`src/rtl/pci_arb_pkg.sv`:
```
// Shared types and constants for the PCI bus arbiter.
// Holds the one-hot arbiter state encoding, the "no grant" pattern, the
// default revocation timeout used when PCI_ARB_TIMEOUT_EN is defined, and a
// small round-robin index helper.
package pci_arb_pkg;

  // Largest supported initiator count; GNT_NONE is sliced down from this.
  localparam int MAX_MASTERS = 8;

  // Idle cycles tolerated after a grant before it is revoked.
  localparam int DEF_TIMEOUT = 16;

  // Active-low grant bus with nobody granted.
  localparam logic [MAX_MASTERS-1:0] GNT_NONE = '1;

  // One-hot arbiter states.
  typedef enum logic [3:0] {
    IDLE  = 4'b0001,
    GRANT = 4'b0010,
    BUSY  = 4'b0100,
    TURN  = 4'b1000
  } arb_state_t;

  // Index following idx in a ring of n entries.
  function automatic int rr_next(input int idx, input int n);
    return (idx + 1 >= n) ? 0 : idx + 1;
  endfunction

endpackage

```
`src/rtl/pci_rr_picker.sv`:
```
// Combinational round-robin picker.
// Returns the first asserted (active-high) request at or after ptr,
// wrapping from NUM_MASTERS-1 back to 0, and whether any request exists.
module pci_rr_picker
  import pci_arb_pkg::*;
#(
  parameter int NUM_MASTERS = 4,
  parameter int OWNER_W     = 2
) (
  input  logic [NUM_MASTERS-1:0] req,
  input  logic [OWNER_W-1:0]     ptr,
  output logic [OWNER_W-1:0]     winner,
  output logic                   valid
);

  // Candidate index at each offset from the pointer, and whether it requests.
  logic [OWNER_W:0]       sum  [NUM_MASTERS];
  logic [OWNER_W-1:0]     cand [NUM_MASTERS];
  logic [NUM_MASTERS-1:0] hit;

  for (genvar gi = 0; gi < NUM_MASTERS; gi++) begin : g_cand
    // One extra bit holds ptr+offset before the modulo wrap.
    assign sum[gi]  = {1'b0, ptr} + (OWNER_W+1)'(gi);
    assign cand[gi] = (sum[gi] >= (OWNER_W+1)'(NUM_MASTERS))
                    ? OWNER_W'(sum[gi] - (OWNER_W+1)'(NUM_MASTERS))
                    : OWNER_W'(sum[gi]);
    assign hit[gi]  = req[cand[gi]];
  end

  assign valid = |req;

  // Scan offsets from far to near so the nearest hit is the one that sticks.
  always_comb begin
    winner = '0;
    for (int k = NUM_MASTERS - 1; k >= 0; k--) begin
      if (hit[k]) begin
        winner = cand[k];
      end
    end
  end

endmodule

```
`src/rtl/pci_bus_arbiter.sv`:
```
// Central PCI bus arbiter: fair round-robin over active-low REQ lines,
// active-low GNT outputs, one turnaround cycle between owners, hidden
// pre-emption of a busy owner when someone else is waiting.
// Optional feature macro: PCI_ARB_TIMEOUT_EN -- revokes a grant that has
// not been used (Frame never asserted) within TIMEOUT cycles.
module pci_bus_arbiter
  import pci_arb_pkg::*;
#(
  parameter int NUM_MASTERS = 4,
  parameter int OWNER_W     = 2,
  parameter int TIMEOUT     = DEF_TIMEOUT
) (
  input  logic                   Clock,
  input  logic                   RST,
  input  logic [NUM_MASTERS-1:0] Req,
  input  logic                   Frame,
  input  logic                   Irdy,
  output logic [NUM_MASTERS-1:0] Gnt,
  output logic [OWNER_W-1:0]     Owner,
  output logic                   BusIdle
);

  localparam logic [NUM_MASTERS-1:0] GNT_IDLE = GNT_NONE[NUM_MASTERS-1:0];
  localparam logic [NUM_MASTERS-1:0] ONE_HOT0 = NUM_MASTERS'(1);

  arb_state_t             state_reg;
  logic [NUM_MASTERS-1:0] reqq;
  logic [OWNER_W-1:0]     ptr_reg;

  logic                   bus_idle;
  logic                   frame_act;
  logic [NUM_MASTERS-1:0] req_act;
  logic [NUM_MASTERS-1:0] owner_mask;
  logic                   owner_req;
  logic                   other_req;
  logic [OWNER_W-1:0]     pick_winner;
  logic                   pick_valid;
  logic [OWNER_W-1:0]     winner_next;

  // Only a hard 0 counts as asserted on Frame/Irdy; z or x reads as released.
  assign bus_idle  = (Frame !== 1'b0) && (Irdy !== 1'b0);
  assign frame_act = (Frame === 1'b0);

  assign req_act     = ~reqq;
  assign owner_mask  = ONE_HOT0 << Owner;
  assign owner_req   = req_act[Owner];
  assign other_req   = |(req_act & ~owner_mask);
  assign winner_next = OWNER_W'(rr_next(int'(pick_winner), NUM_MASTERS));

  pci_rr_picker #(
    .NUM_MASTERS (NUM_MASTERS),
    .OWNER_W     (OWNER_W)
  ) u_picker (
    .req    (req_act),
    .ptr    (ptr_reg),
    .winner (pick_winner),
    .valid  (pick_valid)
  );

`ifdef PCI_ARB_TIMEOUT_EN
  localparam int TO_W = (TIMEOUT < 2) ? 1 : $clog2(TIMEOUT);
  logic [TO_W-1:0] to_cnt_reg;
`else
  // No revocation hardware; TIMEOUT only keeps both builds on one parameter list.
  if (TIMEOUT > 0) begin : g_timeout_unused
  end
`endif

  // Input sampling: one register stage on Req, bus-idle history for BusIdle.
  always_ff @(posedge Clock) begin
    if (RST) begin
      reqq    <= GNT_IDLE;
      BusIdle <= 1'b1;
    end else begin
      reqq    <= Req;
      BusIdle <= bus_idle;
    end
  end

  // Arbitration FSM with registered Gnt/Owner, pointer and grant timeout.
  always_ff @(posedge Clock) begin
    if (RST) begin
      state_reg  <= IDLE;
      Gnt        <= GNT_IDLE;
      Owner      <= '0;
      ptr_reg    <= '0;
`ifdef PCI_ARB_TIMEOUT_EN
      to_cnt_reg <= '0;
`endif
    end else begin
      unique case (state_reg)
        IDLE: begin
          if (pick_valid && bus_idle) begin
            Gnt       <= ~(ONE_HOT0 << pick_winner);
            Owner     <= pick_winner;
            ptr_reg   <= winner_next;
            state_reg <= GRANT;
          end
        end
        GRANT: begin
          // Frame beats a simultaneous request drop.
          if (frame_act) begin
            state_reg  <= BUSY;
`ifdef PCI_ARB_TIMEOUT_EN
            to_cnt_reg <= '0;
`endif
          end else if (!owner_req) begin
            Gnt        <= GNT_IDLE;
            state_reg  <= TURN;
`ifdef PCI_ARB_TIMEOUT_EN
            to_cnt_reg <= '0;
`endif
          end
`ifdef PCI_ARB_TIMEOUT_EN
          else if (to_cnt_reg == TO_W'(TIMEOUT - 1)) begin
            Gnt        <= GNT_IDLE;
            ptr_reg    <= OWNER_W'(rr_next(int'(Owner), NUM_MASTERS));
            state_reg  <= TURN;
            to_cnt_reg <= '0;
          end else begin
            to_cnt_reg <= to_cnt_reg + 1'b1;
          end
`endif
        end
        BUSY: begin
          if (bus_idle) begin
            Gnt       <= GNT_IDLE;
            state_reg <= TURN;
          end else if (other_req) begin
            // Owner keeps the bus until it finishes, but loses the grant now.
            Gnt <= GNT_IDLE;
          end
        end
        TURN: begin
          Gnt       <= GNT_IDLE;
          state_reg <= IDLE;
        end
        default: begin
          Gnt       <= GNT_IDLE;
          state_reg <= IDLE;
        end
      endcase
    end
  end

endmodule

```
`config.mk`:
```
export PLATFORM = asap7
export DESIGN_NAME = pci_bus_arbiter
export DESIGN_NICKNAME = d
export VERILOG_FILES = /design/src/rtl/pci_arb_pkg.sv /design/src/rtl/pci_rr_picker.sv /design/src/rtl/pci_bus_arbiter.sv
export SDC_FILE = /design/constraint.sdc
export NUM_CORES = 1
export LEC_CHECK = 0
export ABC_AREA = 1
export BUFFER_PORTS_ARGS = -buffer_cell BUFx2_ASAP7_75t_R
export CAP_MARGIN = 10
export CORE_MARGIN = 0.75
export CORE_UTILIZATION = 58
export CORNER = TC
export DETAILED_ROUTE_END_ITERATION = 12
export PLACE_DENSITY = 0.85
export SLEW_MARGIN = 10
export SYNTH_ARGS = -nofsm -noshare
export SYNTH_HDL_FRONTEND = slang
export SYNTH_SLANG_ARGS = --single-unit
```
`constraint.sdc`:
```
# times in ps, capacitances in fF
create_clock -name Clock -period 340 [get_ports Clock]
set_clock_uncertainty 5 [all_clocks]
set_input_delay 0 -clock Clock [delete_from_list [all_inputs] [get_ports Clock]]
set_output_delay 0 -clock Clock [all_outputs]
set_load 2 [all_outputs]
```
Yosys cells after proc, flatten, opt, wreduce, memory -nomap -nowiden
Cells that the tools add are included.
Word-level totals
  memory bits (writable): 0
  bits in registers: 17
  memories kept: 0
  bits of input ports: 8
  bits in read-only memories: 0
  logic and storage cells: 79
  latch bits: 0
Cells by class
  shifts and indexed selects: 2
  multiplexer cells: 30
  reductions and logical operators: 7
  multipliers: 0
  magnitude comparators: 10
  equality and inequality tests: 12
  $add $sub $neg: 8
  bitwise operators: 4
  div/mod/pow operators: 0
Operator list (number)
  2-to-1 mux 4 bit: 9
  one-hot mux 4 bit (3 select lines): 2
  2-to-1 mux 2 bit: 9
  less-than comparator 2 x 3 -> 1 bit, second input constant: 5
  greater-or-equal comparator 3 bit, second input constant: 4
  NOT 4 bit: 3
  binary-select mux 1 bit (select 2 bit): 5
  != test 2 bit, second input constant: 4
  OR reduction 4 bit: 2
  left shift 1 x 2 -> 4 bit, first input constant: 2
  subtractor 2 x 1 -> 2 bit, second input constant: 4
  adder 2 x 1 -> 3 bit, second input constant: 2
  adder 2 x 2 -> 3 bit, second input constant: 2
  != test 3 bit, second input constant: 2
  2-to-1 mux 1 bit: 5
  bitwise AND 4 bit: 1
  == test 4 x 1 -> 1 bit, second input constant: 1
  == test 4 x 2 -> 1 bit, second input constant: 1
  == test 4 x 3 -> 1 bit, second input constant: 1
  AND reduction 4 bit: 1
  greater-or-equal comparator 2 x 3 -> 1 bit, second input constant: 1
  AND reduction 3 bit: 1
  logical AND 1 bit: 2
  case inequality test 1 bit, second input constant: 2
  other kinds (2): 2

Longest topological paths before layout
Gate-level depths: netlist (run 1).
  word-level depth: 13
  depth in mapped cells: 11
  gate-level depth less buffers: 10

Modules after synthesis
A second synthesis (run 1) with hierarchy kept.
Second synthesis, totals
  cell total of the unflattened synthesis: 154
  area, all modules: 19.304 um2
Modules (own cells, without submodules)
  pci_bus_arbiter: area each 15.032 um2, times used 1, cells an instance 110
  pci_rr_picker: area each 4.272 um2, times used 1, cells an instance 44

Worst setup path before layout (run 1)
OpenSTA, ideal clock, no wires.
  kind: register -> register
  start point: register reqq[1]
  end point: register Gnt[0]
  clock period less this slack: 263.6 ps
  buffers on the path: 0
  cell stages (with the launch flop): 10
  data arrival time: 237.4 ps
  required time: 313.8 ps
  setup time: 21.2 ps
  path slack: 76.4 ps
  cells stage by stage: DFFHQNx1 INVx2 NOR2x1 OAI21x1 AND2x4 OAI21x1 NAND2x2 NAND2x2 AND2x2 OAI21x1
On the way
  cells in the longest elaborated chain, start to end: 11
RTL lines
  from (decl): RTL line pci_bus_arbiter.sv:27  | logic [NUM_MASTERS-1:0] reqq;
  from (signal assigned): RTL line pci_bus_arbiter.sv:75  | reqq <= Req;
  NOT 4 bit (*): RTL line pci_bus_arbiter.sv:44  | assign req_act = ~reqq;
  binary-select mux 1 bit (select 2 bit): RTL line pci_rr_picker.sv:27  | assign hit[gi] = req[cand[gi]];
  2-to-1 mux 1 bit (implied by the code): RTL line pci_rr_picker.sv:27
  2-to-1 mux 2 bit (4 in a row): RTL line pci_rr_picker.sv:36  | if (hit[k]) begin
  left shift 1 x 2 -> 4 bit: RTL line pci_bus_arbiter.sv:94  | Gnt <= ~(ONE_HOT0 << pick_winner);
  NOT 4 bit: RTL line pci_bus_arbiter.sv:94
  2-to-1 mux 4 bit: RTL line pci_bus_arbiter.sv:93  | if (pick_valid && bus_idle) begin
  one-hot mux 4 bit (3 select lines): RTL line pci_bus_arbiter.sv:91  | unique case (state_reg)
  to (signal assigned): RTL line pci_bus_arbiter.sv:94
  to (decl): RTL line pci_bus_arbiter.sv:18  | output logic [NUM_MASTERS-1:0] Gnt,
Every way passes the cells marked *; elsewhere a longest branch is shown, timed or not. The select of a mux whose other input is x is not followed.
A chain may end at the register's enable or synchronous reset.

Worst setup path after layout (run 1)
  start point: register ptr_reg[0]
  end point: register Owner[0]
On the way
  cells in the longest elaborated chain, start to end: 9
RTL lines
  from (decl): RTL line pci_bus_arbiter.sv:28  | logic [OWNER_W-1:0] ptr_reg;
  from (signal assigned): RTL line pci_bus_arbiter.sv:96  | ptr_reg <= winner_next;
  adder 2 x 2 -> 3 bit: RTL line pci_rr_picker.sv:23  | assign sum[gi] = {1'b0, ptr} + (OWNER_W+1)'(gi);
  greater-or-equal comparator 3 bit / subtractor 2 x 1 -> 2 bit (equally long branches): RTL line pci_rr_picker.sv:24, pci_rr_picker.sv:25
  2-to-1 mux 2 bit: RTL line pci_rr_picker.sv:25  | ? OWNER_W'(sum[gi] - (OWNER_W+1)'(NUM_MASTERS))
  binary-select mux 1 bit (select 2 bit): RTL line pci_rr_picker.sv:27
  2-to-1 mux 1 bit (implied by the code): RTL line pci_rr_picker.sv:27
  2-to-1 mux 2 bit (3 in a row): RTL line pci_rr_picker.sv:36
  2-to-1 mux 2 bit (*): RTL line pci_rr_picker.sv:36
  to (signal assigned): RTL line pci_bus_arbiter.sv:95  | Owner <= pick_winner;
  to (decl): RTL line pci_bus_arbiter.sv:19  | output logic [OWNER_W-1:0] Owner,
Marks and branches as above.

==> impl_metrics.py, run 1 <==
metrics = {
    "run_status": {
        "status": "finished, final reports clean",
    },
    "critical_path": {
        "path_cells": "BUFx3 > NOR2x1 > OAI21x1 > AND2x4 > OAI21x1 > NAND2x2 > NAND2x2 > NAND2x1 > AND2x4",
        "cp_slowest_stage_delay_ps": 54,
        "crit_arrival_ps": 326,
        "r2r-start": "ptr_reg[0]$_SDFFE_PP0P_",
        "endpoint": "Owner[0]$_SDFFE_PP0P_",
        "r2r-end": "Owner[0]$_SDFFE_PP0P_",
        "rrSetupSlack_ps": 43,
        "startpoint": "ptr_reg[0]$_SDFFE_PP0P_",
        "r2r_cells": 9,
        "worst_setup_path_start_kind": "register",
        "path_max_fanout": 15,
        "cp_data_required_time_ps": 370,
        "path_class": "register to register",
        "critPathSlowestCell": "DFFHQNx1",
        "worstSetupEndpointType": "register",
    },
    "logic_synthesis": {
        "synth_area_um2": 18.78,
        "syn-instance-count": 163,
        "async_flop_share": 0,
        "synth_ff_type": "DFFHQNx1",
        "ys_types": 24,
        "synth_fp_nets": 171,
        "syn_avg_cell_area_um2": 0.1152,
        "ys_ff_latch": 17,
        "synth_warnings": 1,
        "yosysSeqAreaShare": 0.2640,
    },
    "global_route": {
        "grt_max_degree": 16,
        "grt_pass1_vias": 1337,
        "use_m4": 0.02805,
        "top_usage_layer": "M3",
        "grt-ovfl-total": 0,
        "grt_use_m3": 0.1963,
        "grt_pass1_wl_um": 552,
        "grt_usage": 0.08338,
        "grtUsagem2": 0.1653,
    },
    "timing": {
        "final_hold_viol_count": 0,
        "setup_tns_ps": 0,
        "fin_crit_sh": 0.8726,
        "setup_viol": 0,
        "slew_headroom": 0.7990,
        "rsz0062_at_grt": "false",
        "fmax_ghz": 3.370,
        "worst-slew-pin-transition_ps": 64.34,
        "finalCriticalPeriod_ps": 296.7,
        "slew_viol_final": 0,
    },
    "finish": {
        "fin_nets": 206,
        "final.fill_count": 158,
        "fin_area_um2": 22.15,
        "area_delta_synth_final_pct": 17.93,
        "layout-drive-gt1-share": 0.3604,
        "seqCellArea_um2": 4.957,
        "num_antenna_cells": 0,
        "multi_input_area_um2": 11.87,
    },
    "clocking": {
        "clock-root-buffer": "BUFx2",
        "clock_path_buffers": 2,
        "cts_tree": "built",
        "postCtsHoldBufs": 18,
        "clk_pin_slew_ps": 30,
        "cts_max_level": 1,
        "post_cts_resized": 0,
        "cts.sinks": 17,
        "clock_latency_ps": 45,
        "cts_made_buffers": 3,
        "postCtsSetupRepairBufs": 0,
    },
    "place": {
        "hpwl_um": 250.5,
        "gp_congestion": 0.4833,
        "place_area_um2": 20.54,
        "port_buffers": 14,
    },
    "detailed_routing": {
        "drc_errors": 0,
        "wl_m3_um": 182,
        "viasPerCell": 5.785,
        "routed_wirelength_um": 321,
        "m2_length_um": 110,
        "wl_m4_um": 25,
        "wl_per_cell_um": 1.354,
        "ant_nets": 0,
        "first_iter_violations": 21,
        "via_count": 1371,
        "drt_first_pass_iters": 2,
    },
    "floorplan": {
        "die_y_um": 7.190,
        "core-area_um2": 30.62,
        "start_util": 0.6133,
        "pin_count": 15,
        "dieArea_um2": 51.70,
        "die_w_um": 7.190,
        "placementRows": 20,
    },
    "min_path": {
        "hold_depth": 4,
        "holdCritPathClass": "primary input to register",
    },
    "pwr": {
        "irDropWorstVdd_uv": 5641,
        "power_w": 0.0001667,
        "p_per_area_nw_per_um2": 7527,
        "total_leakage_power_nw": 18.39,
    },
    "run": {
        "cap_violations": 0,
    },
}
-- cell usage after synthesis, drive strengths merged, types with 4 or more instances --
library cell	n	share of area
OAI21	13	0.081
NOR2	14	0.065
AO21	8	0.037
OR2	4	0.019
AND3	4	0.019
OA21	4	0.022
DFFHQN	17	0.26
NAND2	29	0.15
BUF	4	0.032
AND2	11	0.057
INV	27	0.072
AOI21	18	0.11
-- layout make-up --
class,instances,area share
Clock buffer,4,0.01317
Timing Repair Buffer,34,0.1132
Multi-Input combinational cell,115,0.5359
Inverter,27,0.06122
Sequential cell,17,0.2238
Tap cell,40,0.05267
-- kinds of logic (layout without fill, tap and decap cells) --
| kind of cell | Yosys count | after routing | share of synthesized area |
|---|---|---|---|
| flip-flops | 17 | 17 | 0.2640 |
| AO/OA/AOI/OAI | 44 | 44 | 0.2609 |
| buffers and inverters | 31 | 65 | 0.1040 |
| AND/OR/NAND/NOR | 70 | 70 | 0.3618 |
| XOR/XNOR | 1 | 1 | 0.009317 |
-- per-layer routing --
layer | up-vias | part of all wire
M1 | 584 | -
M2 | 722 | 0.34
M3 | 55 | 0.57
M4 | 10 | 0.078
M5 | 0 | 0.0093
M6 | 0 | 0
M7 | - | 0
-- cells in the final DEF (no fill, tap or decap), types with 5 or more instances in the layout --
cell type,count
BUFx2,36
NOR2x1,14
NAND2x2,5
INVx1,18
DFFHQNx1,17
OAI21x1,13
AND2x2,9
INVx2,8
AO21x1,8
AOI21x1,18
NAND2x1,24
-- where the power goes --
group          internal, W  switching, W
combinational    0.0000268     0.0000411
clock            0.0000120     0.0000181
sequential       0.0000650    0.00000368
total             0.000104     0.0000628
-- worst min-delay path by stage --
stage,startpoint,to,slack [ps]
floorplan,RST,Gnt[3]$_SDFFE_PP1P_,-1
global placement,Req[0],reqq[0]$_SDFF_PP1_,21
detailed placement,Req[3],reqq[3]$_SDFF_PP1_,22
CTS,Frame,state_reg[3]$_SDFFE_PP0P_,0.3
global route,Frame,state_reg[3]$_SDFFE_PP0P_,1
finish,Frame,state_reg[3]$_SDFFE_PP0P_,0.7
-- critical path: cells and delay by family, from the launching register on --
kind                   cells  cell delay (ps)
DFF                        1               54
buffers and inverters      1               43
AOI/OAI and AO/OA          2               49
and+or+nand+nor            6              132
-- through the flow --
| stage | utilization | instances | worst slack [ps] | hold WS (ps) |
|---|---|---|---|---|
| detailed placement | 0.6710 | 215 | 48.84 | 21.67 |
| global placement | 0.6710 | 215 | 52.96 | 21.35 |
| floorplan | - | 163 | 76.40 | -1.250 |
| CTS | 0.7233 | 237 | 45.20 | 0.3356 |
| finish | 0.7233 | 237 | 43.31 | 0.7082 |
| global route | 0.7233 | 237 | 34.52 | 1.403 |
Power figures use the tool's default switching activity.
==> run 2, diff against run 1 <==
CORE_UTILIZATION = 63   (was 58)
PLACE_DENSITY = 0.91   (was 0.85)
clock period = 355 ps   (was 340 ps; I/O delays follow)
==> run 2 against run 1 <==
Critical path depth is 2 higher. Maximum frequency is 8.1% lower. Total power is 2.3% higher. Register-to-register slack worse by 11 ps. Final cell count is 0.42% lower. Via count is 3.1% higher. Global-route usage is 0.50 points higher. Sequential power is 2% lower. Flip-flop and latch count stayed put. Critical endpoint is now ptr_reg[0]$_SDFFE_PP0P_. Routed wire length is 0.62% higher. Worst hold slack better by 3.8 ps. Setup slack worse by 11 ps.
==> impl_metrics.py, run 2 (synthesis gave the netlist of run 1 again) <==
metrics = {
    "timing": {
        "final_hold_viol_count": 0,
        "slew_viol_final": 0,
        "slew_headroom": 0.6343,
        "setup_tns_ps": 0,
        "rsz0062_at_grt": "false",
        "fmax_ghz": 3.096,
        "fin_crit_sh": 0.9098,
        "setup_viol": 0,
        "timing.final.ws_setup_ps": 32.03,
        "worst-slew-pin-transition_ps": 117.0,
        "hold_ws_ps": 4.521,
        "finalCriticalPeriod_ps": 323.0,
    },
    "clocking": {
        "cts_tree": "built",
        "cts_made_buffers": 3,
        "clock_path_buffers": 2,
        "clk_pin_slew_ps": 33,
        "clock-root-buffer": "BUFx2",
        "cts_max_level": 1,
        "clock_latency_ps": 46,
        "cts.sinks": 17,
        "postCtsSetupRepairBufs": 0,
    },
    "finish": {
        "final_common_cell": "BUFx2",
        "layout-drive-gt1-share": 0.3636,
        "fin_cells": 236,
        "final_cell_mix": "BUFx2, NAND2x1, INVx1, AOI21x1, DFFHQNx1",
        "num_antenna_cells": 0,
        "fin_nets": 207,
        "area_delta_synth_final_pct": 19.02,
        "fin_area_um2": 22.35,
    },
    "critical_path": {
        "critPathTopFamily": "flip-flops",
        "path_cells": "BUFx6f > NAND2x2 > INVx2 > OAI21x1 > NAND2x1 > OAI21x1 > NAND2x2 > NAND2x2 > NAND2x1 > AOI21x1 > BUFx2",
        "cp_data_required_time_ps": 389,
        "worst-path-buf-inv": 3,
        "worstSetupEndpointType": "register",
        "path_class": "register to register",
        "critPathSlowestCell": "DFFHQNx1",
        "worst_setup_path_start_kind": "register",
        "path_max_fanout": 10,
        "cp_slowest_stage_delay_ps": 100,
        "crit_arrival_ps": 357,
        "cp_common_cell": "NAND2x2",
    },
    "pwr": {
        "p_sw_w": 0.00006162,
        "p_clk_frac": 0.229,
        "internal_power_w": 0.0001089,
        "power_frac_comb": 0.375,
        "p_per_area_nw_per_um2": 7631,
        "power_frac_seq": 0.396,
        "p_sw_frac": 0.3613,
        "irDropWorstVdd_uv": 6221,
        "total_leakage_power_nw": 18.87,
    },
    "global_route": {
        "grt_max_degree": 13,
        "grt_pass1_wl_um": 564,
        "grt-ovfl-total": 0,
        "grt_usage": 0.08835,
        "grt_pass1_vias": 1414,
    },
    "detailed_routing": {
        "wl_per_cell_um": 1.369,
        "drt_first_pass_iters": 4,
        "viasPerCell": 5.987,
        "ant_nets": 0,
        "routed_wirelength_um": 323,
        "first_iter_violations": 10,
        "via_count": 1413,
        "drc_errors": 0,
    },
    "place": {
        "port_buffers": 14,
        "hpwl_um": 247.1,
        "place_ws_ps": 43.75,
        "place_area_um2": 20.54,
        "dp.cells": 213,
        "gp_congestion": 0.5079,
    },
    "floorplan": {
        "pin_count": 15,
        "die_y_um": 6.959,
        "dieArea_um2": 48.43,
        "core-area_um2": 27.70,
        "placementRows": 19,
        "die_w_um": 6.959,
        "start_util": 0.6779,
    },
    "run": {
        "cap_violations": 0,
    },
    "run_status": {
        "status": "finished, final reports clean",
    },
    "min_path": {
        "holdCritPathClass": "primary input to register",
    },
}
==> run 2: cell count changes in the layout (fill, tap and decap cells not counted) <==
cell    change
BUFx10      +1
BUFx6f      +1
BUFx3       -1
==> run 2: metrics by stage <==
| step | util | total power (W) |
|---|---|---|
| after detailed placement | 0.7416 | 0.0001302 |
| after global routing | 0.8068 | 0.0001771 |
| final | 0.8068 | 0.0001706 |
| after global placement | 0.7416 | 0.0001291 |
| after floorplan | - | 0.0001225 |
| after CTS | 0.8068 | 0.0001708 |
==> run 2: metal layers <==
layer,wire length (um),GRT usage,part of all wire,vias to the layer above
M3,173,0.2076,0.54,62
M2,118,0.1766,0.37,760
M6,0,0,0,0
M5,3,0.009726,0.0093,0
M7,0,0,0,-
M1,-,-,-,586
M4,28,0.02908,0.087,5
==> run 2: power groups by stage <==
| stage | clock network, W | logic (W) | registers (W) |
|---|---|---|---|
| after CTS | 0.0000394 | 0.0000639 | 0.0000675 |
| after floorplan | 0 | 0.0000551 | 0.0000674 |
| after global routing | 0.0000419 | 0.0000673 | 0.0000678 |
| final | 0.0000390 | 0.0000640 | 0.0000675 |
| after detailed placement | 0 | 0.0000602 | 0.0000699 |
| after global placement | 0 | 0.0000594 | 0.0000697 |
==> run 2: worst paths after layout <==
| kind | start | to | slack, ps | depth (start not counted) |
|---|---|---|---|---|
| setup / recovery | ptr_reg[0]$_SDFFE_PP0P_ | ptr_reg[0]$_SDFFE_PP0P_ | 32 | 11 |
| hold reg to reg | Gnt[3]$_SDFFE_PP1P_ | Gnt[3]$_SDFFE_PP1P_ | 62 | 3 |
| setup reg to reg | ptr_reg[0]$_SDFFE_PP0P_ | ptr_reg[0]$_SDFFE_PP0P_ | 32 | 11 |
| hold / removal | Frame | state_reg[2]$_SDFFE_PP0P_ | 5 | 4 |
==> run 2: tightest hold or removal path, stage by stage <==
cell and delay (ps):
BUFx2 13, BUFx2 20, NOR2x1 14, OA21x2 24
==> run 2: layout make-up <==
type | instances | area (um^2)
sequential | 17 | 4.957
inverter | 27 | 1.356
fill | 138 | 5.351
timing repair buffer | 35 | 2.639
tap | 38 | 1.108
multi-input combinational | 115 | 11.87
clock buffer | 4 | 0.4228
==> run 2: what timing repair did <==
action	CTS	global route
hold endpoints to repair	15	0
gates resized for setup	0	0
hold buffers	19	0
==> run 3, diff against run 2 <==
ABC_AREA = default   (was 1)
CORE_UTILIZATION = 61   (was 63)
PLACE_DENSITY = 0.9   (was 0.91)
clock period = 400 ps   (was 355 ps; I/O delays follow)
==> run 3 against run 2 <==
Non-clock buffer count decreased by 3. Global-route usage up 0.055 points. Die area down 14%. Clock power shrank 35%. Largest cell class unchanged.
==> impl_metrics.py, run 3 <==
metrics = {
    "detailed_routing": {
        "wl_m4_um": 26,
        "routed_wirelength_um": 269,
        "drt_first_pass_iters": 2,
        "via_count": 1195,
        "drc_errors": 0,
        "first_iter_violations": 19,
        "ant_nets": 0,
        "wl_m3_um": 144,
        "wl_per_cell_um": 1.416,
        "viasPerCell": 6.289,
        "m2_length_um": 90,
    },
    "critical_path": {
        "worst_setup_path_start_kind": "register",
        "path_max_fanout": 8,
        "cp_data_required_time_ps": 429,
        "cp_slowest_stage_delay_ps": 88,
        "worstSetupEndpointType": "register",
        "crit_arrival_ps": 308,
        "critPathSlowestCell": "DFFHQNx1",
        "path_cells": "AND2x4 > AO21x1 > OR4x1 > AO21x2 > NAND2x2 > OA21x2",
        "path_class": "register to register",
        "critPathTopFamily": "simple AND/OR/NAND/NOR gates",
        "worst-path-buf-inv": 0,
    },
    "global_route": {
        "grt_pass1_wl_um": 463,
        "grt_usage": 0.08890,
        "grt_pass1_vias": 1075,
        "grt-ovfl-total": 0,
        "grt_max_degree": 12,
    },
    "finish": {
        "fin_nets": 163,
        "multi_input_area_um2": 8.661,
        "num_antenna_cells": 0,
        "final_common_cell": "BUFx2",
        "area_delta_synth_final_pct": 19.98,
        "layout-drive-gt1-share": 0.4545,
        "fin_util": 0.7552,
        "final.fill_count": 100,
        "seqCellArea_um2": 4.957,
        "final_cell_mix": "BUFx2, DFFHQNx1, INVx1",
    },
    "place": {
        "hpwl_um": 182.3,
        "port_buffers": 14,
        "gp_congestion": 0.4972,
        "place_ws_ps": 125.1,
    },
    "logic_synthesis": {
        "synth_ff_type": "DFFHQNx1",
        "synth_area_um2": 15.03,
        "async_flop_share": 0,
        "ys_ff_latch": 17,
        "synth.most_common_cell": "DFFHQNx1",
        "yosysSeqAreaShare": 0.3298,
        "yosysTopAreaCell": "DFFHQNx1",
        "synthTopCellsByCount": "DFFHQNx1, INVx1, NAND2x1, AO21x1, OA21x2",
        "syn-instance-count": 124,
        "ys_types": 31,
        "synth_warnings": 1,
        "synth.area.top_cells": "DFFHQNx1, NAND2x1, OA21x2",
        "synth_fp_nets": 132,
        "synth_top_area_frac": 0.3298,
        "syn_avg_cell_area_um2": 0.1212,
    },
    "floorplan": {
        "start_util": 0.6294,
        "dieArea_um2": 41.78,
        "core-area_um2": 23.88,
        "die_y_um": 6.464,
        "pin_count": 15,
        "placementRows": 18,
        "die_w_um": 6.464,
    },
    "timing": {
        "worst-slew-pin-transition_ps": 85.85,
        "slew_viol_final": 0,
        "slew_headroom": 0.7317,
        "hold_ws_ps": 4.679,
        "setup_tns_ps": 0,
        "rsz0062_at_grt": "false",
        "timing.final.ws_setup_ps": 120.5,
        "fin_crit_sh": 0.6987,
        "finalCriticalPeriod_ps": 279.5,
        "setup_viol": 0,
        "fmax_ghz": 3.578,
        "final_hold_viol_count": 0,
    },
    "clocking": {
        "postCtsSetupRepairBufs": 0,
        "post_cts_resized": 0,
        "cts.sinks": 17,
        "cts_max_level": 1,
        "postCtsHoldBufs": 18,
        "clock_path_buffers": 2,
        "clock-root-buffer": "BUFx2",
        "cts_tree": "built",
        "clock_latency_ps": 44,
        "clk_pin_slew_ps": 29,
        "cts_made_buffers": 3,
    },
    "pwr": {
        "p_per_area_nw_per_um2": 10640,
        "power_frac_comb": 0.452,
        "internal_power_w": 0.0001192,
        "power_w": 0.0001919,
        "p_clk_frac": 0.133,
        "irDropWorstVdd_uv": 5112,
        "p_sw_w": 0.00007260,
        "power_frac_seq": 0.415,
        "total_leakage_power_nw": 15.56,
        "p_sw_frac": 0.3784,
    },
    "min_path": {
        "holdCritPathClass": "primary input to register",
    },
    "run_status": {
        "status": "finished, final reports clean",
    },
    "run": {
        "cap_violations": 0,
    },
}
## run 3: logic make-up after synthesis
family | after synthesis | share of synthesized area
AO/OA/AOI/OAI | 32 | 0.2367
buffers and inverters | 22 | 0.09408
AND/OR/NAND/NOR | 51 | 0.3172
flip-flops | 17 | 0.3298
XOR/XNOR | 2 | 0.02231
## run 3: through the flow
| stage | std cells | area [um^2] |
|---|---|---|
| after floorplan | 124 | 15.03 |
| after global placement | 168 | 16.43 |
| after detailed placement | 168 | 16.43 |
| after CTS | 190 | 18.04 |
| after global routing | 190 | 18.04 |
| final | 190 | 18.04 |
## run 3: worst paths after layout
kind	startpoint	slack, ps	cells after the start	endpoint
worst min-delay path	RST	5	4	Owner[0]$_SDFFE_PP0P_
worst max-delay path	Owner[0]$_SDFFE_PP0P_	121	6	Gnt[1]$_SDFFE_PP1P_
worst max register to register	Owner[0]$_SDFFE_PP0P_	121	6	Gnt[1]$_SDFFE_PP1P_
worst min register to register	Gnt[2]$_SDFFE_PP1P_	62	2	Gnt[2]$_SDFFE_PP1P_
## run 3: power groups by stage
stage               logic (W)  clock network (W)  registers, W
floorplan           0.0000777                  0     0.0000782
global placement    0.0000818                  0     0.0000814
detailed placement  0.0000829                  0     0.0000818
CTS                 0.0000861          0.0000261     0.0000795
global route        0.0000916          0.0000272     0.0000806
finish              0.0000867          0.0000255     0.0000797
## run 3: routing by layer
| layer | vias to the layer above | global-route usage | part of all wire |
|---|---|---|---|
| M7 | - | 0 | 0 |
| M6 | 0 | 0 | 0 |
| M5 | 0 | 0.03661 | 0.030 |
| M4 | 11 | 0.02923 | 0.097 |
| M3 | 75 | 0.1897 | 0.54 |
| M2 | 628 | 0.1773 | 0.33 |
| M1 | 481 | - | - |
## run 3: cell type report
type | count | share of cell area
well taps | 36 | 0.05821
clock buffers | 4 | 0.01617
multi-input cells | 85 | 0.4802
repair buffers | 32 | 0.1293
inverters | 16 | 0.04123
flip-flops and latches | 17 | 0.2749
## run 3: worst reg2reg max path, delay by kind of cell (launching register included)
kind | cells | stage delay, ps
flip-flops | 1 | 88
AND/OR/NAND/NOR | 3 | 95
AO/OA/AOI/OAI | 3 | 81
